==> config.mk <==
export PLATFORM = ihp-sg13g2
export DESIGN_NAME = decode
export DESIGN_NICKNAME = d
export VERILOG_FILES = /design/src/rtl/decode.sv
export SDC_FILE = /design/constraint.sdc
export NUM_CORES = 1
export LEC_CHECK = 0
export BUFFER_PORTS_ARGS = -buffer_cell sg13g2_buf_2
export CORE_ASPECT_RATIO = 1.2
export CORE_MARGIN = 22
export CORE_UTILIZATION = 23
export CTS_CLUSTER_SIZE = 5
export DETAILED_ROUTE_END_ITERATION = 10
export PLACE_DENSITY = 0.38
export SYNTH_ARGS = -nofsm -noshare
export SYNTH_HDL_FRONTEND = slang
export SYNTH_SLANG_ARGS = --single-unit
==> constraint.sdc <==
create_clock -name clk_i -period 1.65 [get_ports clk_i]
set_clock_uncertainty 0.05 [all_clocks]
set_input_delay 0.0825 -clock clk_i [delete_from_list [all_inputs] [get_ports clk_i]]
set_output_delay 0.0825 -clock clk_i [all_outputs]
set_load 0.05 [all_outputs]
==> src/rtl/decode.sv <==
// Decode stage: turns fetch words into execute micro-ops and resolves jumps/branches.
// Latency: 1 cycle from fe handshake to exe_valid_o or fe_valid_o.
// Backpressure: fe_ready_o = !exe_valid_o; a pending micro-op is held stable until exe_ready_i.
//
// Ports:
//   clk_i, rst_i         clock, synchronous active-high reset
//   fe_valid_i/fe_ready_o, fe_addr_i, fe_inst_i   instruction word from fetch
//   fe_valid_o, fe_pc_o  one-cycle PC load request back to fetch
//   reg_src_addr_o/reg_src_data_i, reg_dst_addr_o/reg_dst_data_i   register file read ports
//   exe_valid_o/exe_ready_i, exe_opcode_o, exe_src_val_o, exe_dst_val_o, exe_dst_reg_o, exe_addr_o
module decode #(
  parameter logic [15:0] RESET_PC = 16'h0000
) (
  input  logic        clk_i,
  input  logic        rst_i,
  input  logic        fe_valid_i,
  output logic        fe_ready_o,
  input  logic [15:0] fe_addr_i,
  input  logic [15:0] fe_inst_i,
  output logic        fe_valid_o,
  output logic [15:0] fe_pc_o,
  output logic [3:0]  reg_src_addr_o,
  input  logic [15:0] reg_src_data_i,
  output logic [3:0]  reg_dst_addr_o,
  input  logic [15:0] reg_dst_data_i,
  output logic        exe_valid_o,
  input  logic        exe_ready_i,
  output logic [3:0]  exe_opcode_o,
  output logic [15:0] exe_src_val_o,
  output logic [15:0] exe_dst_val_o,
  output logic [3:0]  exe_dst_reg_o,
  output logic [15:0] exe_addr_o
);

  typedef enum logic [1:0] {
    ST_IDLE    = 2'd0,
    ST_IMM_MOV = 2'd1,
    ST_IMM_JMP = 2'd2
  } state_t;

  typedef struct packed {
    logic [3:0]  opcode;
    logic [15:0] src_val;
    logic [15:0] dst_val;
    logic [3:0]  dst_reg;
    logic [15:0] addr;
  } uop_t;

  localparam logic [3:0] OP_MOVI = 4'hE;
  localparam logic [3:0] OP_JUMP = 4'hF;
  localparam logic [3:0] MODE_JMPR = 4'd0;
  localparam logic [3:0] MODE_JMPI = 4'd1;
  localparam logic [3:0] MODE_BRA  = 4'd2;

  state_t      state_q, state_d;
  uop_t        uop_q, uop_d;
  logic        exe_vld_q, exe_vld_d;
  logic        fe_vld_q, fe_vld_d;
  logic [15:0] fe_pc_q, fe_pc_d;
  // First-word context of a MOVI, needed when its immediate arrives.
  logic [3:0]  mov_dst_q, mov_dst_d;
  logic [15:0] mov_addr_q, mov_addr_d;
  logic [15:0] mov_dval_q, mov_dval_d;

  logic [3:0] opc;
  logic [3:0] mode;
  logic       fe_take;

  assign opc            = fe_inst_i[15:12];
  assign mode           = fe_inst_i[3:0];
  assign reg_src_addr_o = fe_inst_i[11:8];
  assign reg_dst_addr_o = fe_inst_i[7:4];
  assign fe_ready_o     = !exe_vld_q;

  // A word handshaken while a PC load is being issued comes from the old
  // instruction stream, so it is accepted but ignored.
  assign fe_take = fe_valid_i && fe_ready_o && !fe_vld_q;

  // State register
  always_ff @(posedge clk_i) begin
    if (rst_i) begin
      state_q <= ST_IDLE;
    end else begin
      state_q <= state_d;
    end
  end

  // Next-state logic
  always_comb begin
    state_d = state_q;
    if (fe_take) begin
      case (state_q)
        ST_IDLE: begin
          if (opc == OP_MOVI) begin
            state_d = ST_IMM_MOV;
          end else if (opc == OP_JUMP && mode == MODE_JMPI) begin
            state_d = ST_IMM_JMP;
          end
        end
        ST_IMM_MOV: state_d = ST_IDLE;
        ST_IMM_JMP: state_d = ST_IDLE;
        default:    state_d = ST_IDLE;
      endcase
    end
  end

  // Output / datapath next-value logic
  always_comb begin
    uop_d      = uop_q;
    exe_vld_d  = exe_vld_q && !exe_ready_i;
    fe_vld_d   = 1'b0;
    fe_pc_d    = fe_pc_q;
    mov_dst_d  = mov_dst_q;
    mov_addr_d = mov_addr_q;
    mov_dval_d = mov_dval_q;
    if (fe_take) begin
      case (state_q)
        ST_IDLE: begin
          if (opc < OP_MOVI) begin
            uop_d.opcode  = opc;
            uop_d.src_val = reg_src_data_i;
            uop_d.dst_val = reg_dst_data_i;
            uop_d.dst_reg = fe_inst_i[7:4];
            uop_d.addr    = fe_addr_i;
            exe_vld_d     = 1'b1;
          end else if (opc == OP_MOVI) begin
            mov_dst_d  = fe_inst_i[7:4];
            mov_addr_d = fe_addr_i;
            mov_dval_d = reg_dst_data_i;
          end else if (mode == MODE_JMPR) begin
            fe_vld_d = 1'b1;
            fe_pc_d  = reg_src_data_i;
          end else if (mode == MODE_BRA) begin
            // Wraps naturally at 16 bits.
            fe_vld_d = 1'b1;
            fe_pc_d  = fe_addr_i + 16'd1 + reg_src_data_i;
          end
          // JMPI waits for its target word; other jump modes are NOPs.
        end
        ST_IMM_MOV: begin
          uop_d.opcode  = OP_MOVI;
          uop_d.src_val = fe_inst_i;
          uop_d.dst_val = mov_dval_q;
          uop_d.dst_reg = mov_dst_q;
          uop_d.addr    = mov_addr_q;
          exe_vld_d     = 1'b1;
        end
        ST_IMM_JMP: begin
          fe_vld_d = 1'b1;
          fe_pc_d  = fe_inst_i;
        end
        default: begin
        end
      endcase
    end
  end

  // Datapath registers
  always_ff @(posedge clk_i) begin
    if (rst_i) begin
      uop_q      <= '0;
      exe_vld_q  <= 1'b0;
      fe_vld_q   <= 1'b1;
      fe_pc_q    <= RESET_PC;
      mov_dst_q  <= '0;
      mov_addr_q <= '0;
      mov_dval_q <= '0;
    end else begin
      uop_q      <= uop_d;
      exe_vld_q  <= exe_vld_d;
      fe_vld_q   <= fe_vld_d;
      fe_pc_q    <= fe_pc_d;
      mov_dst_q  <= mov_dst_d;
      mov_addr_q <= mov_addr_d;
      mov_dval_q <= mov_dval_d;
    end
  end

  assign fe_valid_o    = fe_vld_q;
  assign fe_pc_o       = fe_pc_q;
  assign exe_valid_o   = exe_vld_q;
  assign exe_opcode_o  = uop_q.opcode;
  assign exe_src_val_o = uop_q.src_val;
  assign exe_dst_val_o = uop_q.dst_val;
  assign exe_dst_reg_o = uop_q.dst_reg;
  assign exe_addr_o    = uop_q.addr;

endmodule

## Word-level counts from Yosys, hierarchy flattened

Cells that the tools add are included.

- Register bits after elaboration: 112
- Logic and storage cells: 61

- Bitwise gates (word level): 1
- Order comparisons: 1
- Add/subtract/negate cells: 2
- Mux-type cells: 19
- Eq/ne operators: 11
- Reductions and logical operators: 15

Operators by type and width:

| operator | number |
|---|---|
| 56-bit one-hot mux with 2 select lines | 1 |
| 16-bit 2-to-1 mux | 4 |
| 56-bit 2-to-1 mux | 1 |
| 16-bit one-hot mux with 2 select lines | 1 |
| 16-bit by 1-bit adder with 16-bit output, second input constant | 1 |
| 16-bit adder | 1 |
| 4-bit equality test, second input constant | 2 |
| 1-bit 2-to-1 mux | 7 |
| 2-bit 2-to-1 mux | 3 |
| 2-bit inequality test, second input constant | 3 |
| 3-bit inequality test, second input constant | 2 |
| 5-bit AND reduction | 1 |
| 4-bit by 1-bit equality test with 1-bit output, second input constant | 1 |
| 4-bit by 2-bit equality test with 1-bit output, second input constant | 1 |
| 1-bit logical AND | 4 |
| 4-bit zero test | 1 |
| 4-bit < comparator, second input constant | 1 |
| 1-bit one-hot mux with 2 select lines | 2 |
| 4-bit AND reduction | 1 |
| 2-bit nonzero test | 2 |
| 1-bit zero test | 3 |
| 3-bit AND reduction | 1 |
| 2-bit by 1-bit equality test with 1-bit output, second input constant | 1 |
| 2-bit equality test, second input constant | 1 |
| 3 further kinds | 3 |

## Depth between registers and ports, before layout

Gate-level depths: netlist of run 1.

- Depth after elaboration: 7
- Mapped depth: 12

## Worst setup path after synthesis of run 1

No wires, ideal clock.

- Kind: register to register
- Start: register exe_vld_q (netlist: exe_valid_o)
- End: register mov_dval_q[3]
- Path buffers: 3
- Path slack: 0.013 ns
- Arrival: 1.460 ns
- Period minus slack after synthesis: 1.637 ns
- Setup time: 0.127 ns
- Data required time: 1.473 ns
- Stages on the path, launching flop included: 10
- Cells stage by stage: dfrbpq_1 -> inv_1 -> nand3b_1 -> buf_1 -> or2_1 -> nor4_1 -> buf_1 -> buf_1 -> nand2_1 -> a21oi_1

- Word-level cells in the longest chain between the ends: 4

RTL lines:

| what | RTL line | text |
|---|---|---|
| start: declaration | 57 | `logic exe_vld_q, exe_vld_d;` |
| start signal: assignment | 170 | `exe_vld_q <= exe_vld_d;` |
| 1-bit zero test | 73 | `assign fe_ready_o = !exe_vld_q;` |
| via fe_ready_o | 17 | `output logic fe_ready_o,` |
| 1-bit logical AND (2 in series) | 77 | `assign fe_take = fe_valid_i && fe_ready_o && !fe_vld_q;` |
| 4-bit AND reduction (no line) | -- |  |
| end signal: assignment | 175 | `mov_dval_q <= mov_dval_d;` |
| end: declaration | 63 | `logic [15:0] mov_dval_q, mov_dval_d;` |

The timed path passes the listed nets, and every way through them passes these cells.
A chain may end at the register's enable or synchronous reset.

## Worst setup path after layout of run 1

- Start: input fe_addr_i[12]
- End: register fe_pc_q[15] (netlist: fe_pc_o[15])

- Word-level cells in the longest chain between the ends: 7

RTL lines:

| what | RTL line | text |
|---|---|---|
| start: declaration | 18 | `input logic [15:0] fe_addr_i,` |
| 16-bit by 1-bit adder with 16-bit output | 136 | `fe_pc_d = fe_addr_i + 16'd1 + reg_src_data_i;` |
| 16-bit adder | 136 |  |
| 16-bit 2-to-1 mux | 133 | `end else if (mode == MODE_BRA) begin` |
| 16-bit 2-to-1 mux | 130 | `end else if (mode == MODE_JMPR) begin` |
| 16-bit 2-to-1 mux | 126 | `end else if (opc == OP_MOVI) begin` |
| 16-bit 2-to-1 mux | 119 | `if (opc < OP_MOVI) begin` |
| 16-bit one-hot mux with 2 select lines | 117 | `case (state_q)` |
| end signal: assignment | 172 | `fe_pc_q <= fe_pc_d;` |
| end: declaration | 59 | `logic [15:0] fe_pc_q, fe_pc_d;` |

Every way passes these cells. The select of a mux whose other input is x is not followed.

==> results of run 1 <==
cells in the mapped netlist:
library cell / number
sg13g2_a221oi_1: 5
sg13g2_and3_1: 3
sg13g2_nand4_1: 5
sg13g2_nor2_2: 2
sg13g2_a21oi_2: 3
sg13g2_xnor2_1: 16
sg13g2_nand3_1: 15
sg13g2_nand2_1: 116
sg13g2_a21oi_1: 73
sg13g2_nand3b_1: 4
sg13g2_buf_1: 61
sg13g2_a22oi_1: 2
sg13g2_tiehi: 1
sg13g2_nor3_2: 3
sg13g2_buf_2: 7
sg13g2_o21ai_1: 32
sg13g2_nor4_1: 3
sg13g2_dfrbpq_1: 112
sg13g2_nand2b_1: 10
sg13g2_nor3_1: 65
sg13g2_or2_1: 5
sg13g2_and2_1: 4
sg13g2_buf_8: 6
sg13g2_nand2_2: 2
sg13g2_inv_1: 13
sg13g2_or3_1: 8
sg13g2_xor2_1: 3
sg13g2_nor2b_1: 3
sg13g2_nor2_1: 136
sg13g2_a21o_1: 3
sg13g2_or4_1: 1
sg13g2_mux2_1: 52
kinds of logic after synthesis:
logic type	Yosys count	share of synthesized area
simple gates	385	0.2683
compound gates	118	0.09646
flops	112	0.4690
buf+inv	87	0.06141
mux	52	0.08065
xor+xnor	19	0.02357
other cells	1	0.0006204
registers in the layout, summed over array words and instances, names as in the netlist:
register / cells
exe_dst_val_o: 16
exe_opcode_o: 4
mov_dval_q: 16
exe_valid_o: 1
exe_src_val_o: 16
mov_dst_q: 4
exe_dst_reg_o: 4
fe_valid_o: 1
fe_pc_o: 16
exe_addr_o: 16
state_q: 2
mov_addr_q: 16
stage by stage:
stage | setup TNS, ns | hold WS [ns]
after detailed placement | -0.6940 | 0.2141
after global placement | -0.5530 | 0.2155
after global routing | 0 | 0.02044
after CTS | 0 | 0.003802
after floorplan | 0 | 0.1383
final | 0 | 0.02694
metal layers:
metal	track usage	share of wire
Metal2	0.1434	0.52
Metal3	0.1002	0.46
Metal4	0.003472	0.019
Metal5	0	0
report_power, final:
part	switching, mW	internal (mW)
logic	0.574	0.367
registers	0.0317	3.80
clock network	0.830	1.45
total	1.44	5.62
worst max-delay path by stage:
stage	from	endpoint	slack (ns)	cells after the start
2_1_floorplan	exe_valid_o$_SDFF_PP0_	mov_dval_q[3]$_SDFFE_PP0P_	0.01	9
5_1_grt	reg_src_data_i[3]	fe_pc_o[12]$_SDFFE_PP0P_	0.02	13
6_report	fe_addr_i[12]	fe_pc_o[15]$_SDFFE_PP0P_	0.14	11
4_1_cts	fe_inst_i[15]	fe_pc_o[3]$_SDFFE_PP0P_	0.08	9
3_5_place_dp	fe_addr_i[3]	fe_pc_o[12]$_SDFFE_PP0P_	-0.16	13
3_3_place_gp	reg_src_data_i[3]	fe_pc_o[12]$_SDFFE_PP0P_	-0.15	13
critical path: stages:
cell and delay (ns):
sg13g2_dlygate4sd3_1 0.35, sg13g2_buf_2 0.12, sg13g2_nand2_1 0.10, sg13g2_a21oi_1 0.14, sg13g2_nand4_1 0.14, sg13g2_and3_1 0.13
sg13g2_a221oi_1 0.13, sg13g2_o21ai_1 0.12, sg13g2_a21oi_2 0.09, sg13g2_mux2_1 0.18, sg13g2_a21oi_2 0.06
area by class of cell:
class / count / area, um2
Sequential cell: 112 / 5487
Multi-Input combinational cell: 574 / 5505
Fill cell: 3470 / 34840
Clock buffer: 17 / 749.3
Inverter: 13 / 70.76
Timing Repair Buffer: 318 / 3012
Tie cell: 112 / 812.9
what timing repair did:
| action | in CTS | in global routing |
|---|---|---|
| hold buffers | 36 | 0 |
| gates resized for setup | 0 | 3 |
| setup endpoints to repair | 0 | 21 |
| hold endpoints to repair | 51 | 0 |
| setup buffers | 0 | 2 |
==> Flow_metrics.wiki, run 1 <==
{| class="wikitable"
! Metric !! Value
|-
| Outcome || finished, violations left
|-
| Failing checks || max-fanout violations
|-
| Synthesized area per cell || between 15 and 20 um2
|-
| Drt via density || between 5 and 6
|-
| Count of cells along the worst register-to-register path || 8
|-
| Worst skew pair latency || between 0.3 and 0.4 ns
|-
| Critical path capture point type || flop
|-
| Inserted Clock Buffers || 17
|-
| Total grt overflow || 0
|-
| Number of maximum-capacitance constraint violations || 0
|-
| Final slew viol count || 0
|-
| RSZ-0062 raised after global routing || no
|-
| Boundary pin count || roughly 150
|-
| Post-Layout Cell Count || about 1100
|-
| Pins over their fanout limit || 1
|-
| Critical Path RT || roughly 1.8 ns
|-
| Die area || slightly above 70000 um2
|-
| Tightest Pin Transition || around 0.30 ns
|-
| Routed length on Metal4 || 626 um
|-
| Worst setup timing slack at the placement stage || -0.1558 ns
|-
| Worst slew margin || 0.8819
|-
| TritonCTS clock tree || done
|-
| Number of placement rows || 65
|-
| Instance count along the most critical hold path || 4
|-
| GRT Util Overall || 0.06063
|-
| Wire length of the first global-routing pass || slightly below 50000 um
|-
| Final hold violations || 0
|-
| Most frequent cells in the layout || sg13g2_buf_2, sg13g2_nor2_1, sg13g2_nand2_1, sg13g2_dfrbpq_1, sg13g2_tiehi
|-
| Clk root buf || sg13g2_buf_8
|-
| Number of DRC violations after detailed routing || 0
|-
| Number of antenna violations at the first check in global routing || 0
|-
| Detailed-placement wirelength estimate || 26560 um
|-
| Critical Path Fanout Max || 6
|-
| Beginning of the worst hold path || fe_addr_i[6]
|-
| Vias in the first global route || between 6000 and 7000
|-
| Proportion of layout cells with a drive suffix above 1 || 0.1763
|-
| Library cell with the largest summed area after synthesis || sg13g2_dfrbpq_1
|-
| Maximum number of pins on one net before global-route repair || 17
|-
| Post-synthesis instance total || between 700 and 800
|-
| Power density over cell area || roughly 450 nW/um2
|-
| Inserted Diodes || 0
|-
| Setup-violating endpoint count in the final report || 0
|-
| Wire length on Metal3 || roughly 15000 um
|-
| Sink count of the clock tree || roughly 110
|-
| Endpoint of the lowest-slack register-to-register path || exe_addr_o[14]$_SDFFE_PP0P_
|-
| Clock slew at the register clock pins of the worst setup and hold paths || 0.03 ns
|-
| Worst supply voltage drop on vdd || approximately 12 mV
|-
| Initial Util || 0.2318
|-
| Area contributors post-synth || sg13g2_dfrbpq_1, sg13g2_nor2_1, sg13g2_mux2_1
|-
| Post-layout instance area || between 15000 and 20000 um2
|-
| Metal2 WL || 17130 um
|-
| Hold-critical path endpoint || mov_addr_q[6]$_SDFFE_PP0P_
|-
| Post-route minimum period || around 1.5 ns
|-
| Layout-stage area growth over the synthesis result || 33.65%
|-
| Final ANT Viol Nets || 0
|-
| Area after DPL || 14250 um2
|-
| Total number of nets in the final design || around 1200
|-
| Category of the most critical setup path || input port to flop
|-
| Worst-case setup margin in the final layout || 0.1410 ns
|-
| DR vias || around 6000
|-
| Aggregate routed wire length || between 30000 and 40000 um
|-
| Sequential element share of the synthesized area || 0.4690
|-
| N_taps || 0
|-
| Area of the mapped netlist || ~12000 um2
|-
| Synthesis Warnings || 1
|-
| Count of port buffers added during placement || 150
|-
| Flip-flop and latch count after synthesis || roughly 110
|-
| RD Place Congestion || between 0.5 and 0.6
|-
| Highest attainable clock frequency || around 660 MHz
|-
| Final core occ || 0.3098
|-
| Horizontal die dimension || between 200 and 250 um
|-
| Fraction of the cycle the final worst path needs || 0.9145
|-
| Cell variety after synth || 32
|-
| Number of detailed-route iterations in the first pass || 4
|-
| Maximum number of buffers from clock root to sink || 2
|-
| Pleak || roughly 2200 nW
|-
| Post-detailed-route wirelength per cell || 28.53 um
|-
| Height of the chip || 291.1 um
|-
| Data arrival time of the critical path || 1.64 ns
|-
| Reg-to-reg critical path startpoint || exe_valid_o$_SDFF_PP0_
|-
| Share of the synthesized area in the top cell type || 0.4690
|-
| R2R Setup Slk || 0.22 ns
|-
| Number of instances in the placed design || between 1000 and 1500
|-
| Drt initial violations || 200
|-
| Post-layout total power || roughly 7.1 mW
|-
| Core area || 50480 um2
|-
| Worst min path class || input port to flop
|-
| Commonest non-fill, non-tap cell in the layout || sg13g2_buf_2
|-
| Category of the worst setup path launch point || input port
|-
| H-Tree Depth || 4
|}
No activity file was read; power rests on OpenSTA's default activity.
==> run 2: changes to the inputs <==
--- a/config.mk
+++ b/config.mk
@@ -8,10 +8,10 @@
 export BUFFER_PORTS_ARGS = -buffer_cell sg13g2_buf_2
 export CORE_ASPECT_RATIO = 1.2
 export CORE_MARGIN = 22
-export CORE_UTILIZATION = 23
+export CORE_UTILIZATION = 40
 export CTS_CLUSTER_SIZE = 5
 export DETAILED_ROUTE_END_ITERATION = 10
-export PLACE_DENSITY = 0.38
+export PLACE_DENSITY = 0.61
 export SYNTH_ARGS = -nofsm -noshare
 export SYNTH_HDL_FRONTEND = slang
 export SYNTH_SLANG_ARGS = --single-unit
==> run 2 against run 1 <==
Compared with the run above:
- critical path type unchanged
- combinational power decreased by 1%
- critical endpoint is now fe_pc_o[14]$_SDFFE_PP0P_
- cell count shrank 1.5%
- the flow still finishes with violations (max-fanout violations)
- worst hold slack worse by 0.0020 ns
- non-clock buffer count fell by 17
==> Flow_metrics.wiki, run 2 (same netlist as run 1, synthesis figures left out) <==
{| class="wikitable"
! Metric !! Value
|-
| Worst skew pair latency || around 0.30 ns
|-
| Wire length on Metal3 || roughly 13000 um
|-
| Post-route minimum period || between 1.5 and 2 ns
|-
| Number of maximum-capacitance constraint violations || 0
|-
| Total number of nets in the final design || 1199
|-
| Height of the chip || approximately 230 um
|-
| Pleak || between 900 and 1000 nW
|-
| Fraction of the cycle the final worst path needs || 0.9384
|-
| Die area || roughly 46000 um2
|-
| Layout-stage area growth over the synthesis result || 33.05%
|-
| Sink count of the clock tree || 112
|-
| Post-Layout Cell Count || between 1000 and 1500
|-
| Worst min path class || input port to flop
|-
| RD Place Congestion || between 0.5 and 0.6
|-
| Setup-violating endpoint count in the final report || 0
|-
| Final ANT Viol Nets || 0
|-
| N_taps || 0
|-
| Wire length of the first global-routing pass || 42780 um
|-
| Tightest Pin Transition || 0.3121 ns
|-
| Worst-case setup margin in the final layout || 0.1017 ns
|-
| Number of instances in the placed design || between 1000 and 1500
|-
| Drt initial violations || around 190
|-
| GRT Util Overall || 0.08219
|-
| Worst supply voltage drop on vdd || 9.394 mV
|-
| Clk root buf || sg13g2_buf_8
|-
| Most frequent cells in the layout || sg13g2_buf_2, sg13g2_nor2_1, sg13g2_nand2_1, sg13g2_dfrbpq_1, sg13g2_tiehi
|-
| Post-detailed-route wirelength per cell || 24.77 um
|-
| Final hold violations || 0
|-
| Outcome || finished, violations left
|-
| Category of the most critical setup path || input port to flop
|-
| TritonCTS clock tree || done
|-
| Routed length on Metal4 || ~500 um
|-
| Inserted Clock Buffers || 17
|-
| Number of DRC violations after detailed routing || 0
|-
| Number of antenna violations at the first check in global routing || 0
|-
| Highest signal layer in the routed design || Metal4
|-
| Number of placement rows || 49
|-
| Total grt overflow || 0
|-
| Maximum number of pins on one net before global-route repair || 17
|-
| Failing checks || max-fanout violations
|-
| Worst setup timing slack at the placement stage || -0.1446 ns
|-
| DR vias || between 5000 and 6000
|-
| Power density over cell area || 449.9 nW/um2
|-
| Commonest non-fill, non-tap cell in the layout || sg13g2_buf_2
|-
| Detailed-placement wirelength estimate || approximately 23000 um
|-
| Metal2 WL || roughly 15000 um
|-
| Core area || 28890 um2
|-
| Number of detailed-route iterations in the first pass || 4
|-
| Pins over their fanout limit || 1
|-
| Critical Path RT || about 1.8 ns
|-
| Highest attainable clock frequency || between 600 and 700 MHz
|-
| Fill cell instance count of the final layout || roughly 1700
|-
| Final slew viol count || 0
|-
| Data arrival time of the critical path || 1.68 ns
|-
| Count of port buffers added during placement || 150
|-
| Horizontal die dimension || about 200 um
|-
| Aggregate routed wire length || between 20000 and 30000 um
|-
| Boundary pin count || 151
|-
| Vias in the first global route || ~6300
|-
| Drt via density || ~5.3
|-
| Category of the worst setup path launch point || input port
|-
| Critical path capture point type || flop
|-
| Clock slew at the register clock pins of the worst setup and hold paths || approximately 0.03 ns
|-
| Worst slew margin || 0.8755
|-
| H-Tree Depth || 4
|-
| Proportion of layout cells with a drive suffix above 1 || 0.1869
|-
| Inserted Diodes || 0
|-
| RSZ-0062 raised after global routing || yes
|-
| Maximum number of buffers from clock root to sink || 2
|-
| Critical Path Fanout Max || 7
|-
| Initial Util || 0.4049
|}
## run 2: cell type report
class,instances,area [um2],share of cell area
clock buffer,17,749.3,0.04814
inverter,13,70.76,0.004546
multi-input combinational,574,5518,0.3545
sequential,112,5487,0.3525
tie,112,812.9,0.05222
timing repair buffer,301,2928,0.1881
## run 2: layer usage
layer / global-route usage / vias to the layer above
Metal5: 0 / -
Metal4: 0.0007581 / 0
Metal3: 0.1314 / 94
Metal2: 0.2038 / 2636
Metal1: - / 3268
## run 2: path summary, 6_finish.rpt
path                            startpoint                              to  slack (ns)  cells past startpoint
hold / removal                fe_inst_i[0]         state_q[1]$_SDFFE_PP0P_        0.02                      5
setup / recovery             fe_addr_i[10]        fe_pc_o[14]$_SDFFE_PP0P_        0.10                     13
hold reg to reg   fe_pc_o[11]$_SDFFE_PP0P_        fe_pc_o[11]$_SDFFE_PP0P_        0.25                      2
setup reg to reg   state_q[0]$_SDFFE_PP0P_  exe_dst_val_o[11]$_SDFFE_PP0P_        0.13                      8
## run 2: critical path: stages
cell and delay, ns:
sg13g2_dlygate4sd3_1 0.37, sg13g2_buf_4 0.10, sg13g2_or2_1 0.12, sg13g2_o21ai_1 0.11, sg13g2_a21oi_2 0.09, sg13g2_a21oi_1 0.11
sg13g2_nand3_1 0.09, sg13g2_buf_4 0.10, sg13g2_o21ai_1 0.12, sg13g2_and3_1 0.15, sg13g2_nor3_2 0.04, sg13g2_xnor2_1 0.10
sg13g2_o21ai_1 0.08
## run 2: metrics by stage
stage,instance area (um2),total power [mW],hold slack [ns],utilization,setup TNS (ns)
finish,15570,7.003,0.02497,0.5387,0
global route,15570,7.226,0.01729,0.5387,-0.008888
CTS,15480,7.028,0.001420,0.5358,0
detailed placement,14110,4.733,0.2179,0.4884,-0.6431
global placement,14100,4.726,0.2142,0.4881,-0.4976
floorplan,12500,4.443,0.1383,-,0
## run 2: report_power, final
group	total, mW	internal, mW	switching (mW)
Sequential	3.84	3.80	0.0344
Combinational	0.929	0.370	0.559
Clock	2.24	1.45	0.783
Total	7.00	5.63	1.38
## run 2: what timing repair did
| action | in CTS | in global routing |
|---|---|---|
| gates resized for setup | 0 | 15 |
| endpoints found under the setup margin | 0 | 46 |
| hold buffers | 38 | 0 |
| setup buffers | 0 | 2 |
| endpoints found under the hold margin | 48 | 0 |
==> run 3: changes to the inputs <==
--- a/config.mk
+++ b/config.mk
@@ -11,6 +11,7 @@
 export CORE_UTILIZATION = 40
 export CTS_CLUSTER_SIZE = 5
 export DETAILED_ROUTE_END_ITERATION = 10
+export MAX_ROUTING_LAYER = Metal4
 export PLACE_DENSITY = 0.61
 export SYNTH_ARGS = -nofsm -noshare
 export SYNTH_HDL_FRONTEND = slang
==> run 3 against run 2 <==
Compared with the run above:
- the run still ends with max-fanout violations unresolved
- clock power barely moved
- cell count unchanged
- critical path depth unchanged
- register-to-register slack improved by 0.02 ns
- largest cell class unchanged
==> Flow_metrics.wiki, run 3 (same netlist as run 1, synthesis figures left out) <==
{| class="wikitable"
! Metric !! Value
|-
| Outcome || finished, violations left
|-
| Failing checks || max-fanout violations
|-
| Detailed-placement wirelength estimate || approximately 23000 um
|-
| Clk root buf || sg13g2_buf_8
|-
| Number of DRC violations after detailed routing || 0
|-
| Drt initial violations || 223
|-
| Maximum number of buffers from clock root to sink || 2
|-
| Instance count along the most critical hold path || 5
|-
| Total grt overflow || 0
|-
| Routed length on Metal4 || approximately 870 um
|-
| Vias in the first global route || roughly 6300
|-
| Worst skew pair latency || 0.31 ns
|-
| Post-layout total power || between 6 and 7 mW
|-
| Metal2 WL || about 14000 um
|-
| RD Place Congestion || between 0.6 and 0.7
|-
| Inserted Clock Buffers || 17
|-
| Post-route minimum period || approximately 1.5 ns
|-
| DR vias || slightly below 6000
|-
| Post-detailed-route wirelength per cell || 24.74 um
|-
| Fraction of the cycle the final worst path needs || 0.9373
|-
| Tightest Pin Transition || 0.3137 ns
|-
| Drt via density || 5.285
|-
| Clock slew at the register clock pins of the worst setup and hold paths || about 0.030 ns
|-
| Initial Util || 0.4049
|-
| Most frequent cells in the layout || sg13g2_buf_2, sg13g2_nor2_1, sg13g2_nand2_1, sg13g2_dfrbpq_1, sg13g2_tiehi
|-
| Highest attainable clock frequency || around 650 MHz
|-
| Family with the most delay on the worst path || buffers and inverters
|-
| Final hold violations || 0
|-
| Wire length of the first global-routing pass || ~43000 um
|-
| Critical Path Fanout Max || 7
|-
| Setup-violating endpoint count in the final report || 0
|-
| Cell-by-cell listing of the critical path || dlygate4sd3_1 -> buf_4 -> or2_1 -> o21ai_1 -> a21oi_2 -> a21oi_1 -> nand3_1 -> buf_4 -> o21ai_1 -> and3_1 -> nor3_2 -> xnor2_1 -> o21ai_1
|-
| Data arrival time of the critical path || 1.68 ns
|-
| Highest signal layer in the routed design || Metal4
|-
| Total number of nets in the final design || 1199
|-
| Worst slew margin || 0.8749
|-
| Sink count of the clock tree || 112
|-
| Pins over their fanout limit || 1
|-
| Die area || ~46000 um2
|-
| Worst min path class || input port to flop
|-
| Final ANT Viol Nets || 0
|-
| Boundary pin count || 151
|-
| Logic depth of the worst setup path including buffers || 13
|-
| Category of the worst setup path launch point || input port
|-
| CP max stage delay || 0.37 ns
|-
| Layout-stage area growth over the synthesis result || 33.05%
|-
| N_taps || 0
|-
| Final slew viol count || 0
|-
| Aggregate routed wire length || approximately 28000 um
|-
| Power density over cell area || roughly 450 nW/um2
|-
| Horizontal die dimension || 200.1 um
|-
| Height of the chip || 231.3 um
|-
| Wire length on Metal3 || roughly 13000 um
|-
| Number of detailed-route iterations in the first pass || 4
|-
| Core area || approximately 29000 um2
|-
| Number of antenna violations at the first check in global routing || 0
|-
| Final total negative setup slack || 0 ns
|-
| GRT Util Overall || 0.1135
|-
| Critical Path RT || about 1.8 ns
|-
| Proportion of layout cells with a drive suffix above 1 || 0.1869
|-
| Inserted Diodes || 0
|-
| Number of placement rows || approximately 50
|-
| Worst supply voltage drop on vdd || approximately 9.5 mV
|-
| Most frequent cell on the critical path || sg13g2_o21ai_1
|-
| H-Tree Depth || 4
|-
| Count of cells along the worst register-to-register path || 8
|-
| Pleak || a little over 900 nW
|-
| Number of maximum-capacitance constraint violations || 0
|-
| Post-Layout Cell Count || 1129
|-
| Worst-path cell with the longest stage delay || sg13g2_dlygate4sd3_1
|-
| Buf/Inv on CP || 3
|-
| Commonest non-fill, non-tap cell in the layout || sg13g2_buf_2
|-
| Maximum number of pins on one net before global-route repair || 17
|-
| Critical path capture point type || flop
|-
| Category of the most critical setup path || input port to flop
|-
| Number of instances in the placed design || around 1100
|-
| TritonCTS clock tree || done
|-
| Count of port buffers added during placement || 150
|}
==> run 3: cell counts in the layout (fill, tap and decap cells not counted) <==
No cell type changed its count.
==> run 3: what timing repair did <==
item                       4_1_cts  5_1_grt
hold endpoints to repair        48        0
hold buffers                    38        0
setup buffers                    0        2
resized for setup                0       15
setup endpoints to repair        0       45
==> run 3: where the power goes <==
part	total (mW)	internal (mW)	switching [mW]
logic	0.927	0.370	0.557
registers	3.84	3.80	0.0343
clock network	2.24	1.45	0.781
total	7.00	5.63	1.37
==> run 3: metal layers <==
metal | up-vias | track usage
Metal1 | 3270 | -
Metal5 | - | -
Metal4 | 0 | 0.0007581
Metal3 | 74 | 0.1319
Metal2 | 2623 | 0.2030
==> run 3: layout make-up <==
class | instances | area (um2)
multi-input combinational | 574 | 5518
sequential | 112 | 5487
tie | 112 | 812.9
timing repair buffer | 301 | 2928
fill | 1661 | 13330
inverter | 13 | 70.76
clock buffer | 17 | 749.3
==> run 3: path summary, 6_finish.rpt <==
kind	startpoint	endpoint	slack (ns)
max	fe_addr_i[10]	fe_pc_o[14]$_SDFFE_PP0P_	0.10
min	fe_inst_i[2]	fe_pc_o[2]$_SDFFE_PP0P_	0.02
max reg2reg	state_q[0]$_SDFFE_PP0P_	exe_dst_val_o[11]$_SDFFE_PP0P_	0.15
min reg2reg	mov_dval_q[12]$_SDFFE_PP0P_	mov_dval_q[12]$_SDFFE_PP0P_	0.25
==> run 3: stage by stage <==
| stage | setup WS (ns) | area (um2) | hold WS [ns] | utilization |
|---|---|---|---|---|
| 6_report | 0.1034 | 15570 | 0.02110 | 0.5387 |
| 5_1_grt | -0.004936 | 15570 | 0.01741 | 0.5387 |
| 4_1_cts | 0.003535 | 15480 | 0.001420 | 0.5358 |
| 3_5_place_dp | -0.1446 | 14110 | 0.2179 | 0.4884 |
| 3_3_place_gp | -0.1220 | 14100 | 0.2142 | 0.4881 |
| 2_1_floorplan | 0.01333 | 12500 | 0.1383 | - |
==> run 3: worst reg2reg max path, stage by stage, from the launching register on <==
cell	delay [ns]
sg13g2_dfrbpq_1	0.24
sg13g2_buf_1	0.21
sg13g2_nand2_1	0.11
sg13g2_buf_2	0.16
sg13g2_buf_2	0.11
sg13g2_buf_1	0.20
sg13g2_mux2_1	0.18
sg13g2_nor2_1	0.03
sg13g2_nor3_1	0.08
